The PDK used here is ASAP7 with modified .lib files: the timing, capacitance and power values were changed, while the .lef, .gds and wire RC files are unchanged. All results below are for the modified .lib, and differ from what the original PDK gives.

[src/rtl/instr_fetch_queue.sv]
// instr_fetch_queue: single-outstanding instruction prefetcher feeding a DEPTH-entry queue to the decoder.
module instr_fetch_queue #(
   parameter int BUS_WIDTH = 33,
   parameter int PC_WIDTH  = 16,
   parameter int DEPTH     = 4,
   parameter int RESET_PC  = 0
) (
   input  logic                 clk,
   input  logic                 rst_n,
   input  logic                 flush,
   input  logic [PC_WIDTH-1:0]  flush_pc,
   output logic                 imem_req,
   output logic [PC_WIDTH-1:0]  imem_addr,
   input  logic                 imem_ack,
   input  logic [BUS_WIDTH-1:0] imem_rdata,
   output logic                 instr_valid,
   output logic [BUS_WIDTH-1:0] instr,
   input  logic                 next_instr,
   output logic [PC_WIDTH-1:0]  fetch_pc
);
   localparam int AW = $clog2(DEPTH);
   localparam logic [AW:0] FULL = (AW+1)'(DEPTH);
   localparam logic [PC_WIDTH-1:0] RPC = PC_WIDTH'(RESET_PC);
   typedef enum logic [1:0] {IDLE, WAIT, DRAIN} state_t;
   state_t state_q, state_d;
   logic [AW:0] count_q;
   logic [AW-1:0] rd_ptr, wr_ptr;
   logic [PC_WIDTH-1:0] pc_q, addr_q;
   logic [BUS_WIDTH-1:0] mem_data [DEPTH];
   logic [PC_WIDTH-1:0] mem_pc [DEPTH];
   logic push, pop;
   always_comb begin
      state_d = state_q;
      if (state_q == IDLE) state_d = (!flush && count_q < FULL) ? WAIT : IDLE;
      else if (imem_ack) state_d = IDLE;
      else if (flush) state_d = DRAIN;
   end
   assign push        = state_q == WAIT && imem_ack && !flush;
   assign pop         = next_instr && instr_valid && !flush;
   assign imem_req    = state_q != IDLE;
   assign imem_addr   = addr_q;
   assign instr_valid = count_q != '0;
   // Empty queue presents zeros so unreset storage never leaks to the decoder.
   assign instr       = instr_valid ? mem_data[rd_ptr] : '0;
   assign fetch_pc    = instr_valid ? mem_pc[rd_ptr] : '0;
   always_ff @(posedge clk or negedge rst_n) begin
      if (!rst_n) begin
         state_q <= IDLE;
         count_q <= '0;
         rd_ptr  <= '0;
         wr_ptr  <= '0;
         pc_q    <= RPC;
         addr_q  <= RPC;
      end else begin
         state_q <= state_d;
         if (state_q == IDLE && state_d == WAIT) addr_q <= pc_q;
         if (flush) begin
            count_q <= '0;
            rd_ptr  <= '0;
            wr_ptr  <= '0;
            pc_q    <= flush_pc;
         end else begin
            count_q <= count_q + (AW+1)'(push) - (AW+1)'(pop);
            if (push) wr_ptr <= wr_ptr + AW'(1);
            if (push) pc_q <= pc_q + PC_WIDTH'(1);
            if (pop) rd_ptr <= rd_ptr + AW'(1);
         end
      end
   end
   always_ff @(posedge clk) begin
      if (push) begin
         mem_data[wr_ptr] <= imem_rdata;
         mem_pc[wr_ptr]   <= addr_q;
      end
   end
endmodule

[config.mk]
export PLATFORM = asap7
export DESIGN_NAME = instr_fetch_queue
export DESIGN_NICKNAME = d
export VERILOG_FILES = /design/src/rtl/instr_fetch_queue.sv
export SDC_FILE = /design/constraint.sdc
export NUM_CORES = 1
export LEC_CHECK = 0
export BUFFER_PORTS_ARGS = -buffer_cell BUFx2_ASAP7_75t_R
export CAP_MARGIN = 20
export CELL_PAD_IN_SITES_DETAIL_PLACEMENT = 0
export CELL_PAD_IN_SITES_GLOBAL_PLACEMENT = 1
export CORE_MARGIN = 1.2
export CORE_UTILIZATION = 42
export CORNER = TC
export DETAILED_ROUTE_END_ITERATION = 16
export GPL_ROUTABILITY_DRIVEN = 1
export PLACE_DENSITY = 0.76
export SLEW_MARGIN = 20
export SYNTH_ARGS = -nofsm -noshare
export SYNTH_HDL_FRONTEND = slang
export SYNTH_SLANG_ARGS = --single-unit
export TC_NLDM_LIB_FILES = /design/modified/asap7sc7p5t_AO_RVT_TT_nldm_211120.lib /design/modified/asap7sc7p5t_INVBUF_RVT_TT_nldm_220122.lib /design/modified/asap7sc7p5t_OA_RVT_TT_nldm_211120.lib /design/modified/asap7sc7p5t_SIMPLE_RVT_TT_nldm_211120.lib /design/modified/asap7sc7p5t_SEQ_RVT_TT_nldm_220123.lib
export TNS_END_PERCENT = 1
[constraint.sdc]
# times in ps, capacitances in fF
create_clock -name clk -period 345 [get_ports clk]
set_input_delay 17.25 -clock clk [delete_from_list [all_inputs] [get_ports clk]]
set_output_delay 17.25 -clock clk [all_outputs]
set_load 5 [all_outputs]
[asap7_excerpts/config.mk]
# From asap7/config.mk (excerpt)
# A value set with ?= is a default, which the design's own settings replace.
export DONT_USE_CELLS          = *x1p*_ASAP7* *xp*_ASAP7*
export DONT_USE_CELLS          += SDF* ICG*
export IO_PLACER_H             ?= M4
export IO_PLACER_V             ?= M5
export MIN_ROUTING_LAYER       ?= M2
export MIN_CLK_ROUTING_LAYER   ?= M4
export MAX_ROUTING_LAYER       ?= M7
[asap7_excerpts/tech.lef]
# From asap7/lef/asap7_tech_1x_201209.lef (excerpt)
LAYER M2
  TYPE ROUTING ;
  DIRECTION HORIZONTAL ;
  WIDTH 0.018 ;
  PITCH 0.045 0.036 ;
END M2
LAYER M3
  TYPE ROUTING ;
  DIRECTION VERTICAL ;
  PITCH 0.036 ;
  WIDTH 0.018 ;
END M3
LAYER M4
  TYPE ROUTING ;
  DIRECTION HORIZONTAL ;
  PITCH 0.048 ;
  WIDTH 0.024 ;
END M4
LAYER M5
  TYPE ROUTING ;
  DIRECTION VERTICAL ;
  PITCH 0.048 ;
  WIDTH 0.024 ;
END M5
LAYER M6
  TYPE ROUTING ;
  DIRECTION HORIZONTAL ;
  PITCH 0.064 ;
  WIDTH 0.032 ;
END M6
LAYER M7
  TYPE ROUTING ;
  DIRECTION VERTICAL ;
  PITCH 0.064 ;
  WIDTH 0.032 ;
  TYPE ROUTING ;
  DIRECTION VERTICAL ;
END M7
# From asap7/lef/asap7sc7p5t_28_R_1x_220121a.lef (excerpt)
SITE asap7sc7p5t
  CLASS CORE ;
  SIZE 0.054 BY 0.270 ;
END asap7sc7p5t
[asap7_excerpts/setRC.tcl]
# From asap7/setRC.tcl (excerpt)
# Resistance in kohm and capacitance in fF, per um of wire. Final timing uses extracted values instead.
set_layer_rc -layer M2 -resistance 4.62311E-02 -capacitance 1.84542E-01
set_layer_rc -layer M3 -resistance 3.63251E-02 -capacitance 1.53955E-01
set_layer_rc -layer M4 -resistance 2.03083E-02 -capacitance 1.89434E-01
set_layer_rc -layer M5 -resistance 1.93005E-02 -capacitance 1.71593E-01
set_layer_rc -layer M6 -resistance 1.18619E-02 -capacitance 1.76146E-01
set_layer_rc -layer M7 -resistance 1.25311E-02 -capacitance 1.47030E-01
set_wire_rc -signal -resistance 3.23151E-02 -capacitance 1.73323E-01
set_wire_rc -clock -resistance 5.13971E-02 -capacitance 1.44549E-01
[asap7_excerpts/modified/cells.lib]
/* modified .lib: these are not the original PDK's values */
/* Excerpt of the modified library that the flow read. Cells: for some kinds of gate, the type with
   the most total area after synthesis of run 1. Some cells of the worst setup path after synthesis
   of run 1 are included. Delay tables are given for some arcs of that path, cut to the rows and
   columns near its slews and loads. Of an arc's conditions, only those that set its delay on the
   path are kept. Further tables are examples, with their first few index points only. All files
   have the units and conditions of the first. Other cells, attributes and tables are omitted. */
/* /design/modified/asap7sc7p5t_AO_RVT_TT_nldm_211120.lib (modified) */
library (asap7sc7p5t_AO_RVT_TT_nldm_211120) {
  delay_model : table_lookup;
  capacitive_load_unit (1,ff);
  leakage_power_unit : "1pW";
  time_unit : "1ps";
  voltage_unit : "1V";
  input_threshold_pct_fall : 50;
  input_threshold_pct_rise : 50;
  nom_voltage : 0.7;
  output_threshold_pct_fall : 50;
  output_threshold_pct_rise : 50;
  slew_lower_threshold_pct_fall : 10;
  slew_lower_threshold_pct_rise : 10;
  slew_upper_threshold_pct_fall : 90;
  slew_upper_threshold_pct_rise : 90;
  lu_table_template (delay_template_7x7_x1) {
    variable_1 : input_net_transition;
    variable_2 : total_output_net_capacitance;
  }
  power_lut_template (power_template_7x7_x1) {
    variable_1 : input_transition_time;
    variable_2 : total_output_net_capacitance;
  }
  cell (AO21x1_ASAP7_75t_R) {
    area : 0.08748;
    leakage_power () {
      value : 90.9998;
    }
    pin (Y) {
      direction : output;
      function : "(A1 * A2) + (B)";
      timing () {
        related_pin : "A1";
        timing_sense : positive_unate;
        timing_type : combinational;
        cell_rise (delay_template_7x7_x1) {
          index_1 ("5, 10, 20");
          index_2 ("0.72, 1.44");
          values ( \
            "11.9482, 14.2934", \
            "12.7422, 15.0862", \
            "14.2005, 16.547" \
          );
        }
      }
      internal_power () {
        related_pin : "B";
        when : "(!A1 * !A2)";
        rise_power (power_template_7x7_x1) {
          index_1 ("5, 10, 20");
          index_2 ("0.72, 1.44, 2.88");
          values ( \
            "0.0990506, 0.103023, 0.106276", \
            "0.0949738, 0.0987223, 0.102094", \
            "0.0909793, 0.0941385, 0.098394" \
          );
        }
      }
    }
    pin (A1) {
      direction : input;
      capacitance : 0.589387;
    }
    pin (A2) {
      direction : input;
      capacitance : 0.604221;
    }
    pin (B) {
      direction : input;
      capacitance : 0.604981;
    }
  }
}
/* /design/modified/asap7sc7p5t_INVBUF_RVT_TT_nldm_220122.lib (modified) */
library (asap7sc7p5t_INVBUF_RVT_TT_nldm_211120) {
  lu_table_template (delay_template_7x7_x1) {
    variable_1 : input_net_transition;
    variable_2 : total_output_net_capacitance;
  }
  cell (BUFx2_ASAP7_75t_R) {
    area : 0.0729;
    leakage_power () {
      value : 72.3058;
    }
    pin (Y) {
      direction : output;
      function : "A";
      timing () {
        related_pin : "A";
        timing_sense : positive_unate;
        timing_type : combinational;
        cell_rise (delay_template_7x7_x1) {
          index_1 ("5, 10, 20, 40, 80");
          index_2 ("1.44, 2.88, 5.76, 11.52");
          values ( \
            "13.5399, 16.1908, 20.9678, 30.1131", \
            "14.9612, 17.5564, 22.4209, 31.5118", \
            "17.5441, 20.1569, 24.9127, 34.0015", \
            "21.827, 24.5216, 29.3271, 38.4548", \
            "27.6306, 30.4055, 35.2459, 44.4226" \
          );
        }
      }
    }
    pin (A) {
      direction : input;
      capacitance : 0.678534;
    }
  }
  cell (INVx1_ASAP7_75t_R) {
    area : 0.04374;
    leakage_power () {
      value : 39.3923;
    }
    pin (Y) {
      direction : output;
      function : "!A";
      timing () {
        related_pin : "A";
        timing_sense : negative_unate;
        timing_type : combinational;
        cell_rise (delay_template_7x7_x1) {
          index_1 ("5, 10, 20");
          index_2 ("0.72, 1.44");
          values ( \
            "5.59479, 7.97141", \
            "7.04648, 9.40888", \
            "9.39049, 12.3676" \
          );
        }
      }
    }
    pin (A) {
      direction : input;
      capacitance : 0.632327;
    }
  }
}
/* /design/modified/asap7sc7p5t_OA_RVT_TT_nldm_211120.lib (modified) */
library (asap7sc7p5t_OA_RVT_TT_nldm_211120) {
  lu_table_template (delay_template_7x7_x1) {
    variable_1 : input_net_transition;
    variable_2 : total_output_net_capacitance;
  }
  cell (OA21x2_ASAP7_75t_R) {
    area : 0.10206;
    leakage_power () {
      value : 69.3506;
    }
    pin (Y) {
      direction : output;
      function : "(A1 * B) + (A2 * B)";
    }
    pin (A1) {
      direction : input;
      capacitance : 0.676714;
    }
    pin (A2) {
      direction : input;
      capacitance : 0.713567;
    }
    pin (B) {
      direction : input;
      capacitance : 0.698638;
    }
  }
  cell (OAI21x1_ASAP7_75t_R) {
    area : 0.11664;
    pin (Y) {
      direction : output;
      function : "(!A1 * !A2) + (!B)";
      timing () {
        related_pin : "A2";
        timing_sense : negative_unate;
        timing_type : combinational;
        cell_fall (delay_template_7x7_x1) {
          index_1 ("5, 10");
          index_2 ("1.44, 2.88, 5.76");
          values ( \
            "8.72384, 12.3161, 19.4435", \
            "9.79437, 13.4059, 20.5422" \
          );
        }
      }
    }
    pin (A1) {
      direction : input;
      capacitance : 1.35713;
    }
    pin (A2) {
      direction : input;
      capacitance : 1.16205;
    }
    pin (B) {
      direction : input;
      capacitance : 1.52584;
    }
  }
}
/* /design/modified/asap7sc7p5t_SIMPLE_RVT_TT_nldm_211120.lib (modified) */
library (asap7sc7p5t_SIMPLE_RVT_TT_nldm_211120) {
  lu_table_template (delay_template_7x7_x1) {
    variable_1 : input_net_transition;
    variable_2 : total_output_net_capacitance;
  }
  power_lut_template (power_template_7x7_x1) {
    variable_1 : input_transition_time;
    variable_2 : total_output_net_capacitance;
  }
  cell (AND2x2_ASAP7_75t_R) {
    area : 0.08748;
    leakage_power () {
      value : 103.352;
    }
    pin (Y) {
      direction : output;
      function : "(A * B)";
      timing () {
        related_pin : "B";
        timing_sense : positive_unate;
        timing_type : combinational;
        cell_rise (delay_template_7x7_x1) {
          index_1 ("5, 10");
          index_2 ("1.44, 2.88");
          values ( \
            "15.7038, 18.6298", \
            "17.044, 19.9644" \
          );
        }
      }
    }
    pin (A) {
      direction : input;
      capacitance : 0.526825;
    }
    pin (B) {
      direction : input;
      capacitance : 0.573691;
    }
  }
  cell (FAx1_ASAP7_75t_R) {
    area : 0.20412;
    leakage_power () {
      value : 86.9975;
    }
    pin (CON) {
      direction : output;
      function : "(!A * !B) + (!A * !CI) + (!B * !CI)";
      timing () {
        related_pin : "CI";
        timing_sense : negative_unate;
        timing_type : combinational;
        when : "(!A * B)";
        cell_rise (delay_template_7x7_x1) {
          index_1 ("10, 20");
          index_2 ("0.72, 1.44, 2.88");
          values ( \
            "14.4521, 18.6319, 26.8618", \
            "16.625, 20.8676, 29.0863" \
          );
        }
      }
    }
    pin (SN) {
      direction : output;
      function : "(A * B * !CI) + (A * !B * CI) + (!A * B * CI) + (!A * !B * !CI)";
    }
    pin (A) {
      direction : input;
      capacitance : 2.13754;
    }
    pin (B) {
      direction : input;
      capacitance : 2.33615;
    }
    pin (CI) {
      direction : input;
      capacitance : 1.74852;
    }
  }
  cell (NAND2x1_ASAP7_75t_R) {
    area : 0.08748;
    leakage_power () {
      value : 39.2313;
    }
    pin (Y) {
      direction : output;
      function : "(!A) + (!B)";
      timing () {
        related_pin : "A";
        timing_sense : negative_unate;
        timing_type : combinational;
        cell_rise (delay_template_7x7_x1) {
          index_1 ("5, 10");
          index_2 ("0.72, 1.44");
          values ( \
            "9.33939, 12.0072", \
            "10.8833, 13.6386" \
          );
        }
      }
      internal_power () {
        related_pin : "B";
        rise_power (power_template_7x7_x1) {
          index_1 ("5, 10, 20");
          index_2 ("0.72, 1.44");
          values ( \
            "0.255941, 0.266123", \
            "0.245872, 0.253849", \
            "0.235912, 0.241981" \
          );
        }
      }
    }
    pin (A) {
      direction : input;
      capacitance : 1.0595;
    }
    pin (B) {
      direction : input;
      capacitance : 1.05965;
    }
  }
  cell (NOR2x1_ASAP7_75t_R) {
    area : 0.08748;
    leakage_power () {
      value : 63.1884;
    }
    pin (Y) {
      direction : output;
      function : "(!A * !B)";
      timing () {
        related_pin : "A";
        timing_sense : negative_unate;
        timing_type : combinational;
        cell_rise (delay_template_7x7_x1) {
          index_1 ("20, 40, 80, 160");
          index_2 ("0.72, 1.44, 2.88");
          values ( \
            "12.6685, 15.6948, 21.067", \
            "15.7301, 19.3757, 25.7098", \
            "19.5994, 24.4331, 32.3999", \
            "23.7603, 30.488, 41.0983" \
          );
        }
      }
    }
    pin (A) {
      direction : input;
      capacitance : 1.22166;
    }
    pin (B) {
      direction : input;
      capacitance : 1.24096;
    }
  }
  cell (OR3x1_ASAP7_75t_R) {
    area : 0.08748;
    leakage_power () {
      value : 60.2598;
    }
    pin (Y) {
      direction : output;
      function : "(A) + (B) + (C)";
      timing () {
        related_pin : "A";
        timing_sense : positive_unate;
        timing_type : combinational;
        cell_rise (delay_template_7x7_x1) {
          index_1 ("5, 10");
          index_2 ("0.72, 1.44");
          values ( \
            "13.4377, 16.5286", \
            "15.1302, 18.2152" \
          );
        }
      }
    }
    pin (A) {
      direction : input;
      capacitance : 0.68615;
    }
    pin (B) {
      direction : input;
      capacitance : 0.641552;
    }
    pin (C) {
      direction : input;
      capacitance : 0.641884;
    }
  }
  cell (TIEHIx1_ASAP7_75t_R) {
    area : 0.04374;
    leakage_power () {
      value : 0.341965;
    }
    pin (H) {
      direction : output;
      function : "1";
    }
  }
  cell (XNOR2x2_ASAP7_75t_R) {
    area : 0.16038;
    leakage_power () {
      value : 130.095;
    }
    pin (Y) {
      direction : output;
      function : "(A * B) + (!A * !B)";
      timing () {
        related_pin : "B";
        timing_sense : negative_unate;
        timing_type : combinational;
        when : "!A";
        cell_rise (delay_template_7x7_x1) {
          index_1 ("10, 20");
          index_2 ("1.44, 2.88");
          values ( \
            "29.44, 32.6876", \
            "32.395, 35.6671" \
          );
        }
      }
    }
    pin (A) {
      direction : input;
      capacitance : 1.11855;
    }
    pin (B) {
      direction : input;
      capacitance : 1.0814;
    }
  }
}
/* /design/modified/asap7sc7p5t_SEQ_RVT_TT_nldm_220123.lib (modified) */
library (asap7sc7p5t_SEQ_RVT_TT_nldm_220123) {
  lu_table_template (delay_template_7x7) {
    variable_1 : input_net_transition;
    variable_2 : total_output_net_capacitance;
  }
  power_lut_template (passive_power_template_7x1) {
    variable_1 : input_transition_time;
  }
  cell (DFFASRHQNx1_ASAP7_75t_R) {
    area : 0.37908;
    pin (QN) {
      direction : output;
      function : "IQN";
      timing () {
        related_pin : "CLK";
        timing_sense : non_unate;
        timing_type : rising_edge;
        cell_fall (delay_template_7x7) {
          index_1 ("5, 10");
          index_2 ("2.88, 5.76, 11.52");
          values ( \
            "73.2655, 87.9034, 111.463", \
            "75.1505, 89.7882, 113.353" \
          );
        }
      }
    }
    pin (CLK) {
      direction : input;
      capacitance : 0.509189;
    }
    pin (D) {
      direction : input;
      capacitance : 0.617847;
    }
    pin (RESETN) {
      direction : input;
      capacitance : 0.813769;
    }
    pin (SETN) {
      direction : input;
      capacitance : 1.1874;
    }
    ff (IQN,IQNN) {
      clear : "!SETN";
      clocked_on : "CLK";
      next_state : "!D";
      preset : "!RESETN";
    }
  }
  cell (DFFHQNx1_ASAP7_75t_R) {
    area : 0.2916;
    leakage_power () {
      value : 91.8948;
    }
    pin (QN) {
      direction : output;
      function : "IQN";
    }
    pin (CLK) {
      direction : input;
      capacitance : 0.52221;
      internal_power () {
        when : "(!D * !QN)";
        fall_power (passive_power_template_7x1) {
          index_1 ("5, 10, 20");
          values ( \
            "0.4935, 0.490548, 0.485475" \
          );
        }
      }
    }
    pin (D) {
      direction : input;
      capacitance : 0.614704;
    }
    ff (IQN,IQNN) {
      clocked_on : "CLK";
      next_state : "!D";
    }
  }
}
Results with the modified .lib:
* Use of the excerpt's cells after synthesis of run 1
** Instances and area
- DFFHQNx1 :: number 196, area 57.154 um^2
- DFFASRHQNx1 :: number 41, area 15.542 um^2
- NAND2x1 :: number 169, area 14.784 um^2
- AO21x1 :: number 150, area 13.122 um^2
- OA21x2 :: number 121, area 12.349 um^2
- AND2x2 :: number 91, area 7.961 um^2
- BUFx2 :: number 89, area 6.488 um^2
- NOR2x1 :: number 72, area 6.299 um^2
- INVx1 :: number 137, area 5.992 um^2
- OR3x1 :: number 13, area 1.137 um^2
- XNOR2x2 :: number 3, area 0.481 um^2
- OAI21x1 :: number 3, area 0.350 um^2
- FAx1 :: number 1, area 0.204 um^2
- TIEHIx1 :: number 1, area 0.044 um^2
- types not in the excerpt (16) :: number 167, area 19.391 um^2
- total :: number 1254, area 161.299 um^2

* Cell delays on the worst setup path before layout of run 1
Ideal clock, no wire load.
** Start of the path
- Path kind :: register to register
- Clock arrival at the launching flip-flop :: 0.0 ps
** Arcs
- DFFASRHQNx1 :: arc CLK -> QN, edge in and out rise -> fall, input slew 0.0 ps, output load 5.41 fF, arc delay 84.2 ps, arrival at the output 84.2 ps
- NOR2x1 :: arc A -> Y, edge in and out fall -> rise, input slew 59.1 ps, output load 1.28 fF, arc delay 20.8 ps, arrival at the output 105.1 ps
- BUFx2 :: arc A -> Y, edge in and out rise -> rise, input slew 21.7 ps, output load 6.28 fF, arc delay 26.1 ps, arrival at the output 131.2 ps
- AND2x2 :: arc A -> Y, edge in and out rise -> rise, input slew 24.7 ps, output load 4.03 fF, arc delay 24.5 ps, arrival at the output 155.6 ps
- BUFx2 :: arc A -> Y, edge in and out rise -> rise, input slew 18.7 ps, output load 5.39 fF, arc delay 24.0 ps, arrival at the output 179.6 ps
- AND2x2 :: arc A -> Y, edge in and out rise -> rise, input slew 21.6 ps, output load 1.16 fF, arc delay 18.5 ps, arrival at the output 198.1 ps
- OAI21x1 :: arc A2 -> Y, edge in and out rise -> fall, input slew 8.7 ps, output load 1.75 fF, arc delay 10.3 ps, arrival at the output 208.4 ps
- FAx1 :: arc CI -> CON, edge in and out fall -> rise, input slew 16.7 ps, output load 1.11 fF, arc delay 18.2 ps, arrival at the output 226.6 ps
- XNOR2x2 :: arc A -> Y, edge in and out rise -> fall, input slew 29.7 ps, output load 0.96 fF, arc delay 39.2 ps, arrival at the output 265.8 ps
- XNOR2x2 :: arc B -> Y, edge in and out fall -> rise, input slew 10.6 ps, output load 0.57 fF, arc delay 27.7 ps, arrival at the output 293.5 ps
- AND2x2 :: arc B -> Y, edge in and out rise -> rise, input slew 9.1 ps, output load 0.62 fF, arc delay 15.1 ps, arrival at the output 308.6 ps
** End of the path
- Arrival :: 308.6 ps
- Required time :: 324.8 ps
- Slack :: 16.2 ps

Results with the modified .lib:
==> impl_results.md, run 1 <==
- Outcome: finished clean
- Vias/cell: 6.748
- Detailed Route WL: 3.461 mm
- Flops & latches, synth: 237
- Power share of the clock group: 16.5%
- Max-Cap Viols: 0
- RSZ-0062 raised after global routing: true
- TritonCTS clock tree: built
- Startpoint Class: flop
- Non-filler cells, final: 1784
- Post-route ant nets: 0
- CTS clk-pin slew, worst paths: 15 ps
- Pwr/cell area: 18750 nW/um2
- Die Height: 22.00 um
- Final Cycle Share: 99.59%
- Root buf cell: BUFx4
- # diodes: 0
- Die X: 22.00 um
- Largest net degree at the start of global routing: 65
- Max FO, Critical Path: 64
- Mapped Area: 161.3 um2
- Seq/Total Area, Yosys: 45.07%
- Post-Synthesis Cells: 1254
- Synth warn: 1
- DR vias: 12040
- Placed cell count: 1496
- Simple-gate share of the synthesized area: 20.74%
- Combinational family with the most area after synthesis: compound AO/OA/AOI/OAI gates
- # rows: 72
- Sw Share: 39.78%
- Max-slew headroom: 42.33%
- End of the worst register-to-register path: count_q[2]
- Xor and xnor area share after synthesis: 0.2983%
- First-pass GRT wire length: 5.522 mm
- H-tree depth: 1
- Number of global-route vias before repair: 11160
- Clk_skew: 8.181 ps
- Core ar.: 380.0 um2
- Worst r2r path cells: 8
- CP endpoint kind: output port
- RePlAce Congestion: 0.5275
- Switch Pwr: 1464 uW
- Actual slew at the worst max-slew pin: 184.5 ps
- Total iterations of the first detailed-routing run: 4
- WS Path Type: reg2out
- Adder-Cell Fraction of Synth Area: 0.1265%
- Logic pwr share: 50.2%
- Congestion Overflow GR: 0
- Post-synthesis compound-gate area fraction: 25.76%
- Sequential Power Share: 33.3%
- Pleak: 0.09327 uW
- Port Buffers: 120
- Die area: 483.9 um2
- # IOs: 121
- Max-slew violations: 0
- Sinks on the clock net: 237
- Internal reg-to-reg setup slack: 45 ps
- Placed wire-length estimate: 2.068 mm
- Initial DRC count: 230
- Share of cells above drive strength 1: 45.73%
- Area delta synth->final: 21.69%
- Final WS setup: 1.403 ps
- TritonCTS buffer count: 25
- DRC: 0
- Final setup fails: 0
- Worst skew pair latency: 81 ps
- Period minus WS final: 343.6 ps
- GRT Total Usage: 8.575%
- Avg WL per Cell: 1.940 um
- Critical Path AT: 326 ps
- Initial core utilization: 42.45%
- Placed Area: 172.3 um2
- Final instance area: 196.3 um2
- Count of cell types in the netlist: 30
- Final Hold Vio Count: 0
- Fmax: 2.910 GHz
- Peak supply drop: 6.757 mV
- RR Startpoint: state_q[1]
- Fin nets: 1676
- Hold Crit Class: in2async
- Clock Tree Buf Depth: 3
- Worst Setup Slack post-DPL: 49.16 ps
- Post-CTS Setup Bufs: 0
- Pint: 2216 uW
- CP required: 328 ps
- Synth Area per Inst: 0.1286 um2
-- critical path, stage by stage (launching register included) --
cell         delay [ps]
DFFASRHQNx1          68
BUFx6f               27
BUFx10               32
NAND2x1              25
OA211x2              26
OA21x2               19
BUFx2                21
-- Yosys cell counts --
master | n | area, um2
AND5x1 | 1 | 0.1166
NOR3x1 | 3 | 0.4811
AO22x1 | 3 | 0.3937
FAx1 | 1 | 0.2041
AND4x1 | 10 | 1.021
NAND3x1 | 1 | 0.1604
AO221x1 | 4 | 0.5832
AO32x1 | 7 | 0.8165
DFFHQNx1 | 196 | 57.15
OR5x1 | 1 | 0.1166
OR3x1 | 13 | 1.137
OR2x2 | 4 | 0.3499
AOI21x1 | 16 | 1.866
AND2x2 | 91 | 7.961
XNOR2x2 | 3 | 0.4811
AOI211x1 | 1 | 0.1750
BUFx6f | 2 | 0.2916
OA21x2 | 121 | 12.35
DFFASRHQNx1 | 41 | 15.54
AO21x1 | 150 | 13.12
NAND2x1 | 169 | 14.78
BUFx3 | 1 | 0.08748
OAI21x1 | 3 | 0.3499
NOR2x1 | 72 | 6.299
BUFx2 | 89 | 6.488
AND3x1 | 6 | 0.5249
OR4x1 | 5 | 0.5103
OA211x2 | 102 | 11.90
TIEHIx1 | 1 | 0.04374
INVx1 | 137 | 5.992
-- worst max path at each step --
stage	start	end	slack [ps]
after floorplan	state_q[0]	count_q[2]	16
after global placement	state_q[1]	count_q[2]	52
after detailed placement	state_q[1]	count_q[2]	49
after CTS	rd_ptr[0]	fetch_pc[3]	4
after global routing	rd_ptr[0]	instr[19]	-0.2
final	rd_ptr[0]	instr[20]	1
-- through the flow --
stage / power (uW) / hold slack [ps] / setup TNS [ps] / utilization, %
finish: 3680 / 2.714 / 0 / 51.65
global route: 3815 / 0.05694 / -0.2246 / 51.65
CTS: 3700 / 0.4681 / 0 / 51.59
detailed placement: 3018 / 32.08 / 0 / 45.33
global placement: 3011 / 31.95 / 0 / 45.33
floorplan: 2700 / -5.817 / 0 / -
-- registers in the layout, summed over array words and instances, names as in the netlist --
signal and count:
state_q 2, rd_ptr 2, mem_data 132, pc_q 16
imem_addr 16, count_q 3, wr_ptr 2, mem_pc 64
-- timing repair --
action / CTS / global route
resized for setup: 1 / 7
setup endpoints to repair: 32 / 40
endpoints found under the hold margin: 197 / 1
hold buffers: 241 / 1
-- layout by cell type, fill, tap and decap left out, types with 2 or more instances in the layout --
master	count
AO21x1	150
BUFx6f	4
AO22x1	3
AND4x1	10
OA211x2	102
BUFx10	3
NOR3x1	3
BUFx8	30
DFFASRHQNx1	41
OR2x2	4
AND2x2	91
BUFx3	21
OR3x1	13
NOR2x1	72
BUFx2	362
TIEHIx1	41
OAI21x1	3
XNOR2x2	3
OR4x1	5
AO221x1	4
BUFx4	3
NAND2x1	168
AND3x1	6
AO32x1	7
DFFHQNx1	196
INVx2	2
INVx1	147
AOI21x1	16
OA21x2	121
-- cell type report --
cell class                      count  area (um2)
Sequential cell                   237       72.70
Tie cell                           41       1.793
Clock inverter                     13      0.6415
Clock buffer                       33       5.555
Multi-Input combinational cell    787       75.76
Timing Repair Buffer              392       29.66
Inverter                          137       5.992
Fill cell                        1996       183.7
Tap cell                          144       4.199
-- power by group through the flow --
stage          clock network [uW]  registers (uW)  logic (uW)
3_3_place_gp                    0            1250        1770
3_5_place_dp                    0            1250        1770
4_1_cts                       614            1230        1860
5_1_grt                       642            1240        1930
2_1_floorplan                   0            1230        1470
6_report                      606            1220        1850
-- kinds of logic after synthesis --
| kind of cell | after synthesis |
|---|---|
| xor gates and xnor gates | 3 |
| adders and majority gates | 1 |
| other | 1 |
| and+or+nand+nor | 376 |
| DFF | 237 |
| buffers and inverters | 229 |
| AOI/OAI and AO/OA | 407 |
-- metal layers --
layer  vias up  global-route usage [%]  wire length [um]
M5           0                   1.371                74
M7           -                       0                 0
M4          91                   1.714               249
M3         508                   17.09              1627
M1        4834                       -                 -
M2        6606                   21.49              1510
M6           0                       0                 0
No activity file was read; power rests on OpenSTA's default activity.
==> inputs of run 2 (changes only) <==
--- a/config.mk
+++ b/config.mk
@@ -10,11 +10,12 @@
 export CELL_PAD_IN_SITES_DETAIL_PLACEMENT = 0
 export CELL_PAD_IN_SITES_GLOBAL_PLACEMENT = 1
 export CORE_MARGIN = 1.2
-export CORE_UTILIZATION = 42
+export CORE_UTILIZATION = 28
 export CORNER = TC
 export DETAILED_ROUTE_END_ITERATION = 16
 export GPL_ROUTABILITY_DRIVEN = 1
-export PLACE_DENSITY = 0.76
+export GPL_TIMING_DRIVEN = 1
+export PLACE_DENSITY_LB_ADDON = 0.1
 export SLEW_MARGIN = 20
 export SYNTH_ARGS = -nofsm -noshare
 export SYNTH_HDL_FRONTEND = slang
Results with the modified .lib:
==> impl_results.md, run 2 (same netlist as run 1, synthesis figures left out) <==
- Outcome: finished clean
- Number of global-route vias before repair: 11050
- Initial core utilization: 28.38%
- First-pass GRT wire length: 6.193 mm
- Period minus WS final: 341.2 ps
- Flip-flop count of the largest register after layout: 132
- Placed Area: 175.0 um2
- Final setup fails: 0
- CP bufs+invs: 3
- Actual slew at the worst max-slew pin: 177.9 ps
- Max FO, Critical Path: 40
- H-tree depth: 1
- CTS clk-pin slew, worst paths: 17 ps
- Die X: 26.40 um
- Largest regs: mem_data x132, mem_pc x64
- Vias/cell: 6.672
- GR Util M4: 1.266%
- Final Cycle Share: 98.89%
- Layout fillers: 2901
- Worst Setup SP: rd_ptr[0]
- Switch Pwr: 1505 uW
- M2 usage: 16.50%
- Crit-path slowest cell: DFFASRHQNx1
- CP delay by family, top: buffers and inverters
- Hold Crit Class: in2async
- Root buf cell: BUFx8
- Power share of the clock group: 16.6%
- CP required: 328 ps
- Crit-path max cell delay: 74 ps
- Clk_skew: 6.436 ps
- WL M2: 1.851 mm
- WL M3: 2.029 mm
- Top reg by flops: mem_data
- Peak supply drop: 5.512 mV
- # IOs: 121
- RSZ-0062 raised after global routing: true
- Total iterations of the first detailed-routing run: 3
- Startpoint Class: flop
- Post-route ant nets: 0
- Initial DRC count: 229
- Sw Share: 40.43%
- # diodes: 0
- TritonCTS buffer count: 14
- Clock Tree Buf Depth: 3
- Max-slew violations: 0
- WP depth: 6
- Congestion Overflow GR: 0
- Sinks on the clock net: 237
- Logic pwr share: 50.5%
- CP endpoint kind: output port
- Detailed Route WL: 4.126 mm
- Critical Path AT: 324 ps
- Pint: 2216 uW
- Commonest non-fill, non-tap cell in the layout: BUFx2
- Pwr/cell area: 19090 nW/um2
- Core ar.: 568.4 um2
- WS Path Type: reg2out
- Port Buffers: 120
- RePlAce Congestion: 0.5207
- Most frequent cells in the layout: BUFx2 (317), DFFHQNx1 (196), NAND2x1 (169)
- CP endpoint: instr[17]
- Avg WL per Cell: 2.335 um
- Max-Cap Viols: 0
- Worst r2r path cells: 8
- RR Startpoint: state_q[1]
- Placed wire-length estimate: 2.580 mm
- Share of cells above drive strength 1: 44.44%
- Internal reg-to-reg setup slack: 46 ps
- Crit-path cells: BUFx12 -> BUFx6f -> NAND2x1 -> OA211x2 -> OA21x2 -> BUFx2
- WL M4: 166 um
- Worst skew pair latency: 68 ps
- Largest net degree at the start of global routing: 66
- TritonCTS clock tree: built
- Final instance area: 194.9 um2
- DRC: 0
- Final Hold Vio Count: 0
- Area delta synth->final: 20.84%
- GRT Total Usage: 6.961%
- Setup TNS: 0 ps
- Sequential Power Share: 32.9%
- Global route hottest layer: M2
- DR vias: 11790
- # rows: 88
- Die Height: 26.40 um
- Pleak: 0.09392 uW
- GR M3 Demand/Resource: 14.73%
- Fin nets: 1638
- End of the worst register-to-register path: count_q[2]
- Max-slew headroom: 44.39%
- Fmax: 2.931 GHz
- Die area: 697.0 um2
-- run 2: per-layer routing --
metal / share of wire [%] / up-vias
M7: 0 / -
M6: 0 / 0
M1: - / 4747
M3: 49 / 364
M4: 4.0 / 79
M2: 45 / 6599
M5: 1.9 / 0
-- run 2: power groups by stage --
| stage | combinational, uW | clock, uW | sequential (uW) |
|---|---|---|---|
| final | 1880 | 618 | 1230 |
| after global routing | 1970 | 656 | 1240 |
| after CTS | 1900 | 632 | 1230 |
| after detailed placement | 1830 | 0 | 1250 |
| after global placement | 1830 | 0 | 1250 |
| after floorplan | 1470 | 0 | 1230 |
-- run 2: area by class of cell --
cell class / instances / area [um2] / area share, %
Clock inverter: 4 / 0.1895 / 0.09724
Clock buffer: 20 / 5.220 / 2.678
Sequential cell: 237 / 72.70 / 37.30
Multi-Input combinational cell: 787 / 75.70 / 38.84
Tap cell: 176 / 5.132 / 2.633
Tie cell: 41 / 1.793 / 0.9200
Timing Repair Buffer: 365 / 28.20 / 14.47
Inverter: 137 / 5.992 / 3.074
-- run 2: how the worst min path moves through the flow --
stage                       start        endpoint  slack, ps
finish                      rst_n         pc_q[8]          4
global route        imem_rdata[9]  mem_data[0][9]        0.6
CTS                   flush_pc[2]         pc_q[2]        0.4
detailed placement    flush_pc[5]         pc_q[5]         34
global placement         imem_ack      state_q[1]         34
floorplan                   rst_n      count_q[0]         -6
-- run 2: metrics by stage --
stage                     total power [uW]  utilization (%)  setup slack [ps]  hold WS [ps]  cells
after detailed placement              3084            30.79             49.77         33.91   1545
after global placement                3087            30.79             49.71         33.77   1545
after floorplan                       2700                -             16.22        -5.817   1294
after CTS                             3768            34.25            -5.064        0.3784   1764
after global routing                  3870            34.29            -1.185        0.6437   1767
final                                 3721            34.29             3.837         4.077   1767
-- run 2: what timing repair did --
item | CTS | global route
setup endpoints to repair | 35 | 36
cloned | 0 | 0
setup buffers | 0 | 1
endpoints found under the hold margin | 193 | 2
resized for setup | 2 | 1
hold buffers | 195 | 2
-- run 2: worst min-delay path: stages --
cell   delay (ps)
BUFx2          10
BUFx2          12
BUFx2          12
BUFx2          66
==> inputs of run 3 (changes only) <==
--- a/config.mk
+++ b/config.mk
@@ -15,7 +15,7 @@
 export DETAILED_ROUTE_END_ITERATION = 16
 export GPL_ROUTABILITY_DRIVEN = 1
 export GPL_TIMING_DRIVEN = 1
-export PLACE_DENSITY_LB_ADDON = 0.1
+export PLACE_DENSITY_LB_ADDON = 0.2
 export SLEW_MARGIN = 20
 export SYNTH_ARGS = -nofsm -noshare
 export SYNTH_HDL_FRONTEND = slang
Results with the modified .lib:
==> impl_results.md, run 3 (same netlist as run 1, synthesis figures left out) <==
- Outcome: finished, violations left
- Failing checks: hold timing
- Fin nets: 1625
- Final Hold Vio Count: 2
- TritonCTS clock tree: built
- Largest regs: mem_data x132, mem_pc x64
- Post-route ant nets: 0
- Share of cells above drive strength 1: 44.16%
- CP required: 328 ps
- Placed wire-length estimate: 2.361 mm
- Startpoint Class: flop
- CP endpoint kind: output port
- Pwr/cell area: 19030 nW/um2
- Largest net degree at the start of global routing: 89
- Total power: 3695 uW
- Root buf cell: BUFx8
- CTS clk-pin slew, worst paths: 15 ps
- Initial core utilization: 28.38%
- Actual slew at the worst max-slew pin: 178.2 ps
- Worst skew pair latency: 67 ps
- # diodes: 0
- Max-slew headroom: 44.33%
- Die area: 697.0 um2
- Critical Path AT: 320 ps
- H-tree depth: 1
- Max FO, Critical Path: 88
- Avg WL per Cell: 2.205 um
- Clk_skew: 5.696 ps
- DRC: 0
- Setup TNS: 0 ps
- Flip-flop count of the largest register after layout: 132
- Commonest non-fill, non-tap cell in the layout: BUFx2
- DR vias: 11700
- RR Startpoint: state_q[0]
- First-pass GRT wire length: 5.916 mm
- Worst r2r path cells: 6
- Sinks on the clock net: 237
- TritonCTS buffer count: 14
- Number of global-route vias before repair: 10890
- # IOs: 121
- Port Buffers: 120
- Total iterations of the first detailed-routing run: 3
- End of the worst register-to-register path: mem_data[3][29]
- Area delta synth->final: 20.38%
- Congestion Overflow GR: 0
- Peak supply drop: 5.803 mV
- RePlAce Congestion: 0.5248
- Most frequent cells in the layout: BUFx2 (318), DFFHQNx1 (196), NAND2x1 (168)
- Vias/cell: 6.677
- Top reg by flops: mem_data
- Initial DRC count: 191
- Max-Cap Viols: 0
- WS Path Type: reg2out
- GRT Total Usage: 6.545%
- Final setup fails: 0
- Internal reg-to-reg setup slack: 43 ps
- Fmax: 2.968 GHz
- Hold Slack: -0.3674 ps
- # rows: 88
- Die Height: 26.40 um
- Pleak: 0.09305 uW
- Die X: 26.40 um
- Core ar.: 568.4 um2
- Period minus WS final: 336.9 ps
- Final instance area: 194.2 um2
- Placed Area: 173.9 um2
- Max-slew violations: 0
- Detailed Route WL: 3.864 mm
- RSZ-0062 raised after global routing: false
- Final Cycle Share: 97.66%
- Clock Tree Buf Depth: 3
- Hold Crit Class: in2async
## run 3: per-layer routing
| metal | track usage (%) | wire (um) | vias to the layer above |
|---|---|---|---|
| M4 | 1.343 | 215 | 82 |
| M1 | - | - | 4719 |
| M5 | 1.113 | 85 | 0 |
| M6 | 0 | 0 | 0 |
| M3 | 13.51 | 1860 | 417 |
| M7 | 0 | 0 | - |
| M2 | 15.75 | 1701 | 6480 |
## run 3: critical path, cell delays in order, from the launching register on
cell and delay (ps):
DFFASRHQNx1 74, BUFx6f 27, BUFx12f 32, NAND2x1 25, OA211x2 26, OA21x2 19, BUFx2 21
## run 3: repair_timing
item / CTS / global route
gates resized for setup: 1 / 3
setup buffers: 1 / 0
setup endpoints to repair: 32 / 35
hold buffers: 194 / 4
endpoints found under the hold margin: 193 / 4
pin swaps: 0 / 0
## run 3: worst max path at each step
stage / slack, ps / start / to
floorplan: 16 / state_q[0] / count_q[2]
global placement: 50 / state_q[1] / count_q[2]
detailed placement: 47 / state_q[0] / mem_data[3][29]
CTS: 7 / count_q[0] / fetch_pc[0]
global route: 1 / count_q[2] / fetch_pc[9]
finish: 8 / rd_ptr[0] / instr[15]
## run 3: metrics by stage
| step | std cells | util, % | setup slack, ps | hold WS (ps) |
|---|---|---|---|---|
| 2_1_floorplan | 1294 | - | 16.22 | -5.817 |
| 4_1_cts | 1748 | 34.09 | 7.355 | 0.01592 |
| 3_3_place_gp | 1531 | 30.60 | 50.24 | 32.37 |
| 6_report | 1752 | 34.16 | 8.082 | -0.3674 |
| 5_1_grt | 1752 | 34.16 | 1.205 | 0.08503 |
| 3_5_place_dp | 1531 | 30.60 | 46.56 | 33.02 |
## run 3: cell type report
cell class | instances | area (um2)
clock buffers | 18 | 4.928
repair buffers | 352 | 27.24
inverters | 137 | 5.992
flip-flops and latches | 237 | 72.70
well taps | 176 | 5.132
tie cells | 41 | 1.793
multi-input cells | 787 | 75.76
fillers | 2816 | 374.2
clock inverters | 4 | 0.6415
## run 3: report_power, final
| part | total, uW | switching [uW] | leakage, uW | internal, uW |
|---|---|---|---|---|
| Clock | 615 | 323 | 0.00446 | 292 |
| Combinational | 1850 | 988 | 0.0684 | 864 |
| Sequential | 1230 | 182 | 0.0202 | 1050 |
